File: src/rtl/tmds_pkg.sv
// +----------------------------------------------------------------------------+
// | tmds_pkg: TMDS control tokens, alignment states and token detection.      |
// | Rev 1.0                                                                    |
// +----------------------------------------------------------------------------+
`default_nettype none

package tmds_pkg;

  localparam logic [9:0] TMDS_CTRL_00 = 10'h354;
  localparam logic [9:0] TMDS_CTRL_01 = 10'h0AB;
  localparam logic [9:0] TMDS_CTRL_10 = 10'h154;
  localparam logic [9:0] TMDS_CTRL_11 = 10'h2AB;

  typedef enum logic [1:0] {
    SEARCH = 2'd0,
    VERIFY = 2'd1,
    LOCKED = 2'd2
  } align_state_t;

  function automatic logic tmds_is_ctrl(input logic [9:0] word);
    return (word == TMDS_CTRL_00) || (word == TMDS_CTRL_01) ||
           (word == TMDS_CTRL_10) || (word == TMDS_CTRL_11);
  endfunction

endpackage

`default_nettype wire

File: src/rtl/tmds_channel_decoder_if.sv
// +----------------------------------------------------------------------------+
// | tmds_channel_decoder_if: raw word input and decoded output bundle.        |
// | Rev 1.0                                                                    |
// +----------------------------------------------------------------------------+
`default_nettype none

interface tmds_channel_decoder_if;
  logic        raw_valid;
  logic [9:0]  raw_bits;
  logic        err_clear;
  logic        out_valid;
  logic        vde;
  logic [7:0]  vd;
  logic [1:0]  cd;
  logic        locked;
  logic [3:0]  bit_offset;
  logic [15:0] err_count;

  modport master (
    output raw_valid, raw_bits, err_clear,
    input  out_valid, vde, vd, cd, locked, bit_offset, err_count
  );

  modport slave (
    input  raw_valid, raw_bits, err_clear,
    output out_valid, vde, vd, cd, locked, bit_offset, err_count
  );
endinterface

`default_nettype wire

File: src/rtl/tmds_word_decode.sv
// +----------------------------------------------------------------------------+
// | tmds_word_decode: combinational 10b -> 8b video / 2b control decode.      |
// | Rev 1.0                                                                    |
// +----------------------------------------------------------------------------+
`default_nettype none

module tmds_word_decode
  import tmds_pkg::*;
(
  input  logic [9:0] word,
  output logic       is_ctrl,
  output logic [7:0] vd,
  output logic [1:0] cd
);

  logic [7:0] w_d;

  always_comb begin
    is_ctrl = tmds_is_ctrl(word);
    w_d     = word[9] ? ~word[7:0] : word[7:0];
    vd      = '0;
    cd      = 2'b00;
    if (is_ctrl) begin
      unique case (word)
        TMDS_CTRL_01: cd = 2'b01;
        TMDS_CTRL_10: cd = 2'b10;
        TMDS_CTRL_11: cd = 2'b11;
        default:      cd = 2'b00;
      endcase
    end else begin
      vd[0] = w_d[0];
      for (int i = 1; i < 8; i++) begin
        vd[i] = word[8] ? (w_d[i] ^ w_d[i-1]) : ~(w_d[i] ^ w_d[i-1]);
      end
    end
  end

endmodule

`default_nettype wire

File: src/rtl/tmds_channel_decoder.sv
// +----------------------------------------------------------------------------+
// | tmds_channel_decoder: token-based word alignment and TMDS decode.         |
// | Optional lock-loss counter: define TMDS_DECODER_ERR_CNT_EN.  Rev 1.0      |
// +----------------------------------------------------------------------------+
`default_nettype none

module tmds_channel_decoder
  import tmds_pkg::*;
#(
  parameter int SEARCH_WORDS  = 16,
  parameter int VERIFY_TOKENS = 4,
  parameter int LOCK_TIMEOUT  = 4096
) (
  input  logic                  clk,
  input  logic                  reset,
  tmds_channel_decoder_if.slave bus
);

  localparam int DWELL_W = (SEARCH_WORDS  > 1) ? $clog2(SEARCH_WORDS)  : 1;
  localparam int VCNT_W  = (VERIFY_TOKENS > 1) ? $clog2(VERIFY_TOKENS) : 1;
  localparam int TMO_W   = (LOCK_TIMEOUT  > 1) ? $clog2(LOCK_TIMEOUT)  : 1;

  align_state_t       r_state, w_state_nxt;
  logic [DWELL_W-1:0] r_dwell, w_dwell_nxt;
  logic [VCNT_W-1:0]  r_vcnt,  w_vcnt_nxt;
  logic [TMO_W-1:0]   r_tmo,   w_tmo_nxt;
  logic [3:0]         r_offset, w_offset_nxt;
  logic               w_lock_lost;

  logic [9:0]  r_prev, r_word;
  logic        r_word_valid;
  logic [9:0]  w_aligned;
  logic        w_is_ctrl;
  logic [7:0]  w_vd;
  logic [1:0]  w_cd;
  logic        r_out_valid, r_vde;
  logic [7:0]  r_vd;
  logic [1:0]  r_cd;

  function automatic logic [3:0] advance(input logic [3:0] off);
    return (off == 4'd9) ? 4'd0 : off + 4'd1;
  endfunction

  // The previous word sits in the low half, so offset k starts k bits into it.
  assign w_aligned = 10'({bus.raw_bits, r_prev} >> r_offset);

  always_ff @(posedge clk or posedge reset) begin
    if (reset) begin
      r_prev       <= '0;
      r_word       <= '0;
      r_word_valid <= 1'b0;
    end else begin
      r_word_valid <= bus.raw_valid;
      if (bus.raw_valid) begin
        r_prev <= bus.raw_bits;
        r_word <= w_aligned;
      end
    end
  end

  tmds_word_decode u_word_decode (
    .word    (r_word),
    .is_ctrl (w_is_ctrl),
    .vd      (w_vd),
    .cd      (w_cd)
  );

  always_ff @(posedge clk or posedge reset) begin
    if (reset) begin
      r_state  <= SEARCH;
      r_dwell  <= '0;
      r_vcnt   <= '0;
      r_tmo    <= '0;
      r_offset <= '0;
    end else begin
      r_state  <= w_state_nxt;
      r_dwell  <= w_dwell_nxt;
      r_vcnt   <= w_vcnt_nxt;
      r_tmo    <= w_tmo_nxt;
      r_offset <= w_offset_nxt;
    end
  end

  always_comb begin
    w_state_nxt  = r_state;
    w_dwell_nxt  = r_dwell;
    w_vcnt_nxt   = r_vcnt;
    w_tmo_nxt    = r_tmo;
    w_offset_nxt = r_offset;
    w_lock_lost  = 1'b0;
    if (r_word_valid) begin
      unique case (r_state)
        SEARCH: begin
          if (w_is_ctrl) begin
            w_state_nxt = VERIFY;
            w_vcnt_nxt  = VCNT_W'(1);
            w_dwell_nxt = '0;
          end else if (r_dwell == DWELL_W'(SEARCH_WORDS - 1)) begin
            w_dwell_nxt  = '0;
            w_offset_nxt = advance(r_offset);
          end else begin
            w_dwell_nxt = r_dwell + 1'b1;
          end
        end
        VERIFY: begin
          if (!w_is_ctrl) begin
            w_state_nxt  = SEARCH;
            w_offset_nxt = advance(r_offset);
            w_vcnt_nxt   = '0;
            w_dwell_nxt  = '0;
          end else if (r_vcnt == VCNT_W'(VERIFY_TOKENS - 1)) begin
            w_state_nxt = LOCKED;
            w_vcnt_nxt  = '0;
            w_tmo_nxt   = '0;
          end else begin
            w_vcnt_nxt = r_vcnt + 1'b1;
          end
        end
        LOCKED: begin
          if (w_is_ctrl) begin
            w_tmo_nxt = '0;
          end else if (r_tmo == TMO_W'(LOCK_TIMEOUT - 1)) begin
            w_state_nxt  = SEARCH;
            w_tmo_nxt    = '0;
            w_dwell_nxt  = '0;
            w_offset_nxt = advance(r_offset);
            w_lock_lost  = 1'b1;
          end else begin
            w_tmo_nxt = r_tmo + 1'b1;
          end
        end
        default: w_state_nxt = SEARCH;
      endcase
    end
  end

  // Qualifying with the next state keeps out_valid aligned with locked.
  always_ff @(posedge clk or posedge reset) begin
    if (reset) begin
      r_out_valid <= 1'b0;
      r_vde       <= 1'b0;
      r_vd        <= '0;
      r_cd        <= '0;
    end else begin
      r_out_valid <= r_word_valid && (w_state_nxt == LOCKED);
      if (r_word_valid) begin
        r_vde <= !w_is_ctrl;
        r_vd  <= w_vd;
        if (w_is_ctrl) r_cd <= w_cd;
      end
    end
  end

`ifdef TMDS_DECODER_ERR_CNT_EN
  logic [15:0] r_err_count;

  always_ff @(posedge clk or posedge reset) begin
    if (reset) begin
      r_err_count <= '0;
    end else if (bus.err_clear) begin
      r_err_count <= '0;
    end else if (w_lock_lost && (r_err_count != 16'hFFFF)) begin
      r_err_count <= r_err_count + 16'd1;
    end
  end

  assign bus.err_count = r_err_count;
`else
  logic w_unused_err_clear;
  assign w_unused_err_clear = bus.err_clear;
  assign bus.err_count      = '0;
`endif

  assign bus.out_valid  = r_out_valid;
  assign bus.vde        = r_vde;
  assign bus.vd         = r_vd;
  assign bus.cd         = r_cd;
  assign bus.locked     = (r_state == LOCKED);
  assign bus.bit_offset = r_offset;

endmodule

`default_nettype wire
File: src/flat_wrapper.sv
// flat-port wrapper written by rule: the top's interface ports become plain ports
module tmds_channel_decoder_flat import tmds_pkg::*;
#(
  parameter int SEARCH_WORDS  = 16,
  parameter int VERIFY_TOKENS = 4,
  parameter int LOCK_TIMEOUT  = 4096
)
  (clk, reset, bus_raw_valid, bus_raw_bits, bus_err_clear, bus_out_valid, bus_vde, bus_vd, bus_cd, bus_locked, bus_bit_offset, bus_err_count);
  tmds_channel_decoder_if bus_i ();
  input  logic clk;
  input  logic reset;
  input wire logic [$bits(bus_i.raw_valid)-1:0] bus_raw_valid;
  input wire logic [$bits(bus_i.raw_bits)-1:0] bus_raw_bits;
  input wire logic [$bits(bus_i.err_clear)-1:0] bus_err_clear;
  output wire logic [$bits(bus_i.out_valid)-1:0] bus_out_valid;
  output wire logic [$bits(bus_i.vde)-1:0] bus_vde;
  output wire logic [$bits(bus_i.vd)-1:0] bus_vd;
  output wire logic [$bits(bus_i.cd)-1:0] bus_cd;
  output wire logic [$bits(bus_i.locked)-1:0] bus_locked;
  output wire logic [$bits(bus_i.bit_offset)-1:0] bus_bit_offset;
  output wire logic [$bits(bus_i.err_count)-1:0] bus_err_count;
  assign bus_i.raw_valid = bus_raw_valid;
  assign bus_i.raw_bits = bus_raw_bits;
  assign bus_i.err_clear = bus_err_clear;
  assign bus_out_valid = bus_i.out_valid;
  assign bus_vde = bus_i.vde;
  assign bus_vd = bus_i.vd;
  assign bus_cd = bus_i.cd;
  assign bus_locked = bus_i.locked;
  assign bus_bit_offset = bus_i.bit_offset;
  assign bus_err_count = bus_i.err_count;
  tmds_channel_decoder #(.SEARCH_WORDS(SEARCH_WORDS), .VERIFY_TOKENS(VERIFY_TOKENS), .LOCK_TIMEOUT(LOCK_TIMEOUT)) u_core (.clk(clk), .reset(reset), .bus(bus_i));
endmodule
File: config.mk
export PLATFORM = ihp-sg13g2
export DESIGN_NAME = tmds_channel_decoder_flat
export DESIGN_NICKNAME = d
export VERILOG_FILES = /design/src/rtl/tmds_pkg.sv /design/src/rtl/tmds_channel_decoder_if.sv /design/src/rtl/tmds_word_decode.sv /design/src/rtl/tmds_channel_decoder.sv /design/src/flat_wrapper.sv
export SDC_FILE = /design/constraint.sdc
export NUM_CORES = 1
export LEC_CHECK = 0
export BUFFER_PORTS_ARGS = -buffer_cell sg13g2_buf_2
export CAP_MARGIN = 20
export CORE_MARGIN = 25
export CORE_UTILIZATION = 64
export DETAILED_ROUTE_END_ITERATION = 10
export PLACE_DENSITY = 0.95
export SLEW_MARGIN = 20
export SYNTH_ARGS = -nofsm -noshare
export SYNTH_HDL_FRONTEND = slang
export SYNTH_HIERARCHICAL = 1
export SYNTH_SLANG_ARGS = --single-unit
File: constraint.sdc
create_clock -name clk -period 3.74 [get_ports clk]
set_input_delay 0.748 -clock clk [delete_from_list [all_inputs] [get_ports clk]]
set_output_delay 0.748 -clock clk [all_outputs]
set_load 0.01 [all_outputs]
=== Yosys cells after proc, flatten, opt, wreduce, memory -nomap -nowiden ===
Cells that the tools add are included.

* Register bits: 57
* Input bits: 14
* Output and inout bits: 33
* Word-level logic and storage cells: 104

* Add/subtract/negate cells: 4
* Equal/unequal tests: 19
* Shifts and indexed selects: 1
* Muxes and demuxes: 39
* Bitwise gates (word level): 15
* Reduce and logical (&&, ||, !) cells: 14

{| class="wikitable"
|+ Operators by type and width
! kind !! number
|-
| $mux W12 || 4
|-
| $mux W4 || 11
|-
| $pmux W12 S2 || 1
|-
| $pmux W4 S3 || 2
|-
| $eq A10 B10 Y1 const B || 2
|-
| $shr A20 B4 Y10 || 1
|-
| $mux W2 || 9
|-
| $mux W8 || 2
|-
| $add A12 B1 Y12 const B || 1
|-
| $eq A12 B12 Y1 const B || 1
|-
| $pmux W2 S3 || 2
|-
| $eq A10 B8 Y1 const B || 1
|-
| $eq A10 B9 Y1 const B || 1
|-
| $ne A2 B1 Y1 const B || 5
|-
| $add A4 B1 Y4 const B || 2
|-
| $eq A4 B4 Y1 const B || 2
|-
| $not A8 Y8 || 1
|-
| $mux W1 || 7
|-
| $not A1 Y1 || 7
|-
| $reduce_and A7 Y1 || 1
|-
| $xor A1 B1 Y1 || 7
|-
| $eq A2 B2 Y1 const B || 3
|-
| $ne A2 B2 Y1 const B || 3
|-
| $reduce_and A5 Y1 || 1
|-
| other kinds (12) || 15
|}

=== Logic depth before layout (Yosys ltp) ===
Gate-level depths: netlist of run 1.

* Depth in word-level cells: 9
* Mapped depth: 10
* Mapped depth without buffers: 8

=== Hierarchy ===
Netlist of run 1, hierarchy kept.

{| class="wikitable"
|+ Modules (own cells, without submodules)
! module !! instances !! cells an instance !! area each (um^2)
|-
| tmds_channel_decoder || 1 || 327 || 6045.2
|-
| tmds_word_decode || 1 || 44 || 522.5
|}

=== Worst setup path after synthesis of run 1 ===
OpenSTA, ideal clock, no wires.

* Kind: reg-to-reg
* From: register u_core.r_word[8]
* To: register u_core.r_out_valid (netlist: u_core/bus.out_valid)
* Arrival: 1447 ps
* Required time: 3621 ps
* Setup slack: 2174 ps
* Stages on the path, launching flop included: 11
* Period minus slack after synthesis: 1566 ps
* Path through: dfrbpq_1 buf_16 nor2b_1 and2_1 a21o_2 buf_2 nand2b_1 o21ai_1 nand2_2 nor2_2 nand2b_1

* Longest elaborated chain between the ends: 9
* Elaborated cells on any way between the ends: 14

{| class="wikitable"
|+ Ends and longest elaborated chain
! item !! line !! text
|-
| start: declaration || tmds_channel_decoder.sv:30 || <nowiki>logic [9:0] r_prev, r_word;</nowiki>
|-
| start signal: assignment || tmds_channel_decoder.sv:56 || <nowiki>r_word <= w_aligned;</nowiki>
|-
| $eq A10 B10 Y1 / $eq A10 B8 Y1 (equally long branches) || tmds_pkg.sv:21 || <nowiki>return (word == TMDS_CTRL_00) || (word == TMDS_CTRL_01) ||</nowiki>
|-
| $logic_or A1 B1 Y1 (2 in a row) || tmds_pkg.sv:21 ||
|-
| $logic_or A1 B1 Y1 * || tmds_pkg.sv:22 || <nowiki>(word == TMDS_CTRL_10) || (word == TMDS_CTRL_11);</nowiki>
|-
| via u_core.w_is_ctrl || tmds_channel_decoder.sv:33 || <nowiki>logic w_is_ctrl;</nowiki>
|-
| $mux W2 (on tied branches) || tmds_channel_decoder.sv:120, tmds_channel_decoder.sv:94, tmds_channel_decoder.sv:106 ||
|-
| $pmux W2 S3 * || tmds_channel_decoder.sv:92 || <nowiki>unique case (r_state)</nowiki>
|-
| $mux W2 * || tmds_channel_decoder.sv:91 || <nowiki>if (r_word_valid) begin</nowiki>
|-
| $eq A2 B2 Y1 * || tmds_channel_decoder.sv:145 || <nowiki>r_out_valid <= r_word_valid && (w_state_nxt == LOCKED);</nowiki>
|-
| $logic_and A1 B1 Y1 * || tmds_channel_decoder.sv:145 ||
|-
| end signal: assignment || tmds_channel_decoder.sv:145 ||
|-
| end: declaration || tmds_channel_decoder.sv:36 || <nowiki>logic r_out_valid, r_vde;</nowiki>
|}

The timed path passes the listed nets; every way through them passes the cells marked *.
A chain may end at the register's enable or synchronous reset.

=== Worst setup path after layout of run 1 ===
* From: register u_core.r_word[7]
* To: register u_core.r_tmo[0]

* Longest elaborated chain between the ends: 6
* Elaborated cells on any way between the ends: 11

{| class="wikitable"
|+ Ends and longest elaborated chain
! item !! line !! text
|-
| $eq A10 B10 Y1 / $eq A10 B8 Y1 (equally long branches) || tmds_pkg.sv:21 ||
|-
| $logic_or A1 B1 Y1 (2 in a row) || tmds_pkg.sv:21 ||
|-
| $logic_or A1 B1 Y1 * || tmds_pkg.sv:22 ||
|-
| via u_core.w_is_ctrl || tmds_channel_decoder.sv:33 ||
|-
| $ne A2 B1 Y1 (no source line) / $mux W12 (equally long branches) || n/a ||
|-
| $reduce_and A4 Y1 (no source line) / $pmux W12 S2 (equally long branches) || n/a ||
|-
| end signal: assignment || tmds_channel_decoder.sv:79 || <nowiki>r_tmo <= w_tmo_nxt;</nowiki>
|-
| end: declaration || tmds_channel_decoder.sv:26 || <nowiki>logic [TMO_W-1:0] r_tmo, w_tmo_nxt;</nowiki>
|}

Marked as above.

==> results.cfg, run 1 <==
[sta]
rsz0062_at_grt = no
worstMarginPinSlew_ns = 0.297
fmax_ghz = 0.563
final_max_slew_viol_count = 0
final_hold_viol_count = 0
maxSlewHeadroom = 0.882
drv_fanout = 1
finalSetupTns_ns = 0
period_share = 0.475
finalClockSkew_ns = 0.00494
setup_viol = 0
finalWorstPathRequiredPeriod_ns = 1.78

[finish]
fin_area_um2 = 7240
mostFrequentLayoutCells = 65 x mux2_1, 57 x dfrbpq_1, 33 x o21ai_1
synthToLayoutAreaGrowth_pct = 10.3
drive_gt1_frac = 0.129
layout_commonest_cell = mux2_1
fin_cells = 434
nFillCells = 438
nNetsFinal = 443
diodes = 0

[logic_synthesis]
yosys_warnings = 5
netlist_area_um2 = 6570
syn_inst = 371
ys.flop_type = dfrbpq_1
ys_types = 36
syn_area_per_cell_um2 = 17.7
seq_area_frac_synth = 0.425
ys_ff_latch = 57

[detailed_routing]
wl_per_cell_um = 26.4
drt_first_pass_iters = 4
first_iter_violations = 231
drc = 0
wl_metal2_um = 5940
finalWirelength_um = 11400
vias = 2821
postRouteAntennaNets = 0
wl_metal3_um = 5050
wl_metal4_um = 453
vias_per_cell = 6.50

[setup_path]
critPathCaptureType = flip-flop
crit_path_top_delay_cell = nor4_2
reg2reg_depth = 8
crit_required_ns = 3.95
critPathMaxStageDelay_ns = 0.27
crit_type = reg -> reg
crit_cells = 8
cp_common_cell = buf_1
start_kind = flip-flop
crit_chain = nand2b_1 > nor4_2 > a21o_2 > buf_1 > buf_1 > buf_1 > nor3_2 > mux2_2
crit_path_max_fanout = 8
crit_family = buffers and inverters
critPathArrivalTime_ns = 1.99
cp_num_buf_inv = 3

[clock_tree]
ctsRootBufferMaster = buf_4
cts_resized = 0
cts_buffer_depth = 2
clock-sinks = 57
cts_tree = built
htreeDepth = 4
cts_hold_buf = 0
numCtsBuffers = 17
cts_setup_buffers = 0
path_clk_slew_ns = 0.03
insertion_delay_ns = 0.33

[placement]
place.port_buffers = 29
dpl_cell_area_um2 = 6810
place_congestion = 0.504
placed_cells = 410
dpl.hpwl_um = 8770

[power_and_ir_drop]
powerDensity_nw_per_um2 = 320
max-vdd-ir-drop_mv = 3.78
leakagePower_nw = 212

[outcome]
status = complete, but fails checks
violations = fanout limit

[global_routing]
antenna_found_initial = 0
grt_pass1_wl_um = 18400
grt_pass1_vias = 2836
globalRouteOverflowTotal = 0
grt_max_degree = 17
track_usage = 0.0693

[worst_hold_path]
min_path_cells = 1
hp-class = reg -> reg

[floorplanning]
core_area_um2 = 9910
n_tap_cell = 0
start_util = 0.663
rows = 26
fp.dieH_um = 151
io_pins = 47
fp.dieW_um = 151
die_area_um2 = 22900

[run]
maxCapViolations = 0
## flip-flops by register name, indices dropped and copies added, names as in the netlist, 2 cells and up
| name | cells |
|---|---|
| u_core/r_word | 10 |
| u_core/r_dwell | 4 |
| u_core/r_state | 2 |
| u_core/bus.vd | 8 |
| u_core/r_vcnt | 2 |
| u_core/bus.bit_offset | 4 |
| u_core/r_prev | 10 |
| u_core/r_tmo | 12 |
| u_core/bus.cd | 2 |
## cell usage after synthesis (all sizes together), types with 2 or more instances
cell type | instances | area, µm²
mux2 | 67 | 1220
nor2b | 10 | 90.7
a21oi | 13 | 118
a21o | 6 | 79.8
buf | 34 | 337
nand2b | 13 | 118
dfrbpq | 57 | 2790
and2 | 7 | 63.5
nand3b | 3 | 38.1
inv | 20 | 109
o21ai | 33 | 299
xnor2 | 11 | 160
nor3 | 7 | 70.8
mux4 | 7 | 267
a22oi | 10 | 108
nor4 | 4 | 76.2
nand4 | 6 | 65.3
nor2 | 21 | 156
nand2 | 12 | 90.7
xor2 | 4 | 58.1
or2 | 3 | 27.2
and3 | 2 | 25.4
nand3 | 18 | 163
## cells by family after synthesis
logic type / count (synthesis) / share of synthesized area
simple gates: 108 / 0.154
mux: 74 / 0.226
compound gates: 62 / 0.0922
flops: 57 / 0.425
buf+inv: 54 / 0.0680
xor+xnor: 15 / 0.0332
other cells: 1 / 0.00111
## path summary, 6_finish.rpt
kind | startpoint | end | slack (ns)
max | u_core/r_word[7] | u_core/r_tmo[0] | 1.96
min in group asynchronous | reset | u_core/r_tmo[6] | 0.72
max reg2reg | u_core/r_word[7] | u_core/r_tmo[0] | 1.96
min reg2reg | u_core/r_tmo[10] | u_core/r_tmo[10] | 0.30
min | u_core/r_tmo[10] | u_core/r_tmo[10] | 0.30
max in group asynchronous | reset | u_core/r_state[1] | 2.33
## layer usage
layer	GRT usage	vias up	share of wire
Metal5	0	-	0
Metal4	0.00446	0	0.040
Metal3	0.107	75	0.44
Metal2	0.174	1293	0.52
Metal1	-	1453	-
## cell type report
| class | instances | area (µm²) | area share |
|---|---|---|---|
| multi-input combinational | 259 | 3320 | 0.459 |
| tie | 16 | 116 | 0.0160 |
| sequential | 57 | 2790 | 0.386 |
| clock inverter | 7 | 38.1 | 0.00526 |
| inverter | 20 | 109 | 0.0150 |
| timing repair buffer | 58 | 474 | 0.0654 |
| clock buffer | 17 | 392 | 0.0541 |
## through the flow
step	hold WS, ns	total power [mW]	setup slack, ns	util
CTS	0.301	2.33	1.97	0.731
global route	0.326	2.44	1.82	0.731
floorplan	0.271	1.69	1.78	-
finish	0.304	2.32	1.96	0.731
detailed placement	0.290	1.81	1.97	0.688
global placement	0.285	1.78	2.01	0.688
## power breakdown
part           total, mW  internal, mW  switching, mW
sequential          1.10          1.01         0.0932
clock              0.508         0.327          0.181
combinational      0.709         0.406          0.303
total               2.32          1.74          0.577
Note: power is estimated with default switching activity, not from simulation.
==> inputs of run 2 (changes only) <==
CORE_UTILIZATION = 59   (was 64)
PLACE_DENSITY = 0.89   (was 0.95)
clock period = 1.7 ns   (was 3.74 ns; I/O delays follow)
==> run 2 against run 1 <==
The run still ends with fanout limit unresolved. First-iteration DRC count rose by 19%. Core utilization down 4.7 points. Global-route usage is 0.21 points lower. Combinational power up 120%. Cell count is 1.4% higher. Die area is 5.6% higher. Sequential cell count is the same. Register-to-register slack worse by 1.8 ns. Setup slack got worse by 1.8 ns. Critical path depth grew 1. Power grew 120%.
==> results.cfg, run 2 (synthesis gave the netlist of run 1 again) <==
[outcome]
status = complete, but fails checks
violations = fanout limit

[clock_tree]
numCtsBuffers = 17
insertion_delay_ns = 0.33
htreeDepth = 4
cts_resized = 0
ctsRootBufferMaster = buf_4
cts_setup_buffers = 0
path_clk_slew_ns = 0.03
cts_hold_buf = 0
cts_buffer_depth = 2
cts_tree = built
clock-sinks = 57

[power_and_ir_drop]
cellInternalPower_mw = 3.85
p_switching_mw = 1.27
powerDensity_nw_per_um2 = 700
leakagePower_nw = 258
combPwrFrac = 0.304
switching_share = 0.248
max-vdd-ir-drop_mv = 8.24
power.share.clock = 0.220
power_frac_seq = 0.476
power_mw = 5.12

[global_routing]
use_metal2 = 0.174
grt_max_degree = 17
antenna_found_initial = 0
gr-usage-metal4 = 0.000190
grt_pass1_vias = 2857
grt-busiest-layer = Metal2
grt_util_metal3 = 0.103
track_usage = 0.0672
globalRouteOverflowTotal = 0
grt_pass1_wl_um = 18400

[setup_path]
crit_type = reg -> reg
reg2reg_depth = 9
start_kind = flip-flop
critPathArrivalTime_ns = 1.76
critPathCaptureType = flip-flop
crit_required_ns = 1.91
crit_path_max_fanout = 7

[floorplanning]
fp.dieH_um = 156
fp.dieW_um = 156
core_area_um2 = 10700
io_pins = 47
n_tap_cell = 0
die_area_um2 = 24200
start_util = 0.615
rows = 27

[detailed_routing]
drc = 0
vias = 2872
postRouteAntennaNets = 0
finalWirelength_um = 11300
first_iter_violations = 274
drt_first_pass_iters = 4
wl_per_cell_um = 25.8
vias_per_cell = 6.53

[finish]
largest_register_ffs = 12
regMostFlops = u_core/r_tmo
fin_cells = 440
nNetsFinal = 449
mostFrequentLayoutCells = 65 x mux2_1, 57 x dfrbpq_1, 33 x o21ai_1
largestRegisters = u_core/r_tmo (12), u_core/r_prev (10), u_core/r_word (10)
drive_gt1_frac = 0.136
synthToLayoutAreaGrowth_pct = 11.3
diodes = 0
layout_commonest_cell = mux2_1
fin_util = 0.685

[sta]
fmax_ghz = 0.645
final_hold_viol_count = 0
rsz0062_at_grt = no
worstMarginPinSlew_ns = 0.310
finalClockSkew_ns = 0.00360
drv_fanout = 1
finalSetupTns_ns = 0
finalWorstPathRequiredPeriod_ns = 1.55
setup_viol = 0
worst_hold_slack_ns = 0.223
maxSlewHeadroom = 0.876
final_max_slew_viol_count = 0
period_share = 0.912

[placement]
place_congestion = 0.515
placed_cells = 416
place.port_buffers = 29
dpl.hpwl_um = 8650

[worst_hold_path]
min_path_cells = 2
hp-class = in -> reg

[run]
maxCapViolations = 0
-- run 2: cell types whose count changed in the layout (fill, tap and decap cells not counted), sizes merged --
cell,before,now
buf,75,81
-- run 2: path summary, 6_finish.rpt --
check	startpoint	to	slack, ns
worst min register to register	u_core/r_tmo[10]	u_core/r_tmo[10]	0.30
min in group asynchronous	reset	u_core/r_tmo[3]	0.38
worst max register to register	u_core/r_word[8]	u_core/r_tmo[8]	0.15
worst min-delay path	bus_raw_bits[7]	u_core/r_prev[7]	0.22
worst max-delay path	u_core/r_word[8]	u_core/r_tmo[8]	0.15
max in group asynchronous	reset	u_core/r_prev[3]	0.87
-- run 2: routing by layer --
layer | part of all wire | vias to the layer above | wire, µm
Metal1 | - | 1471 | -
Metal2 | 0.52 | 1303 | 5880
Metal3 | 0.45 | 98 | 5060
Metal4 | 0.036 | 0 | 408
Metal5 | 0 | - | 0
-- run 2: cell type report --
cell class                 instances  area (µm²)
clock inverter                     7        38.1
inverter                          20         109
tie                               16         116
multi-input combinational        259        3320
clock buffer                      17         392
timing repair buffer              64         541
fill                             491        3370
sequential                        57        2790
-- run 2: power groups by stage --
stage | Combinational [mW] | Clock (mW) | Sequential (mW)
2_1_floorplan | 1.30 | 0 | 2.40
3_3_place_gp | 1.49 | 0 | 2.44
3_5_place_dp | 1.55 | 0 | 2.45
4_1_cts | 1.56 | 1.15 | 2.44
5_1_grt | 1.71 | 1.21 | 2.47
6_report | 1.56 | 1.12 | 2.43
-- run 2: per-stage QoR --
step / worst slack, ns / cell area (µm²)
2_1_floorplan: 0.134 / 6680
3_3_place_gp: 0.211 / 6880
3_5_place_dp: 0.170 / 6880
4_1_cts: 0.166 / 7310
5_1_grt: 0.0174 / 7310
6_report: 0.149 / 7310
-- run 2: critical path: stages, from the launching register on --
cell and delay [ns]:
dfrbpq_1 0.24, nor2b_1 0.19, and2_1 0.15, a21o_2 0.16, nand2b_1 0.07, o21ai_1 0.13
buf_1 0.15, nand4_1 0.15, xor2_1 0.13, nor2_1 0.06
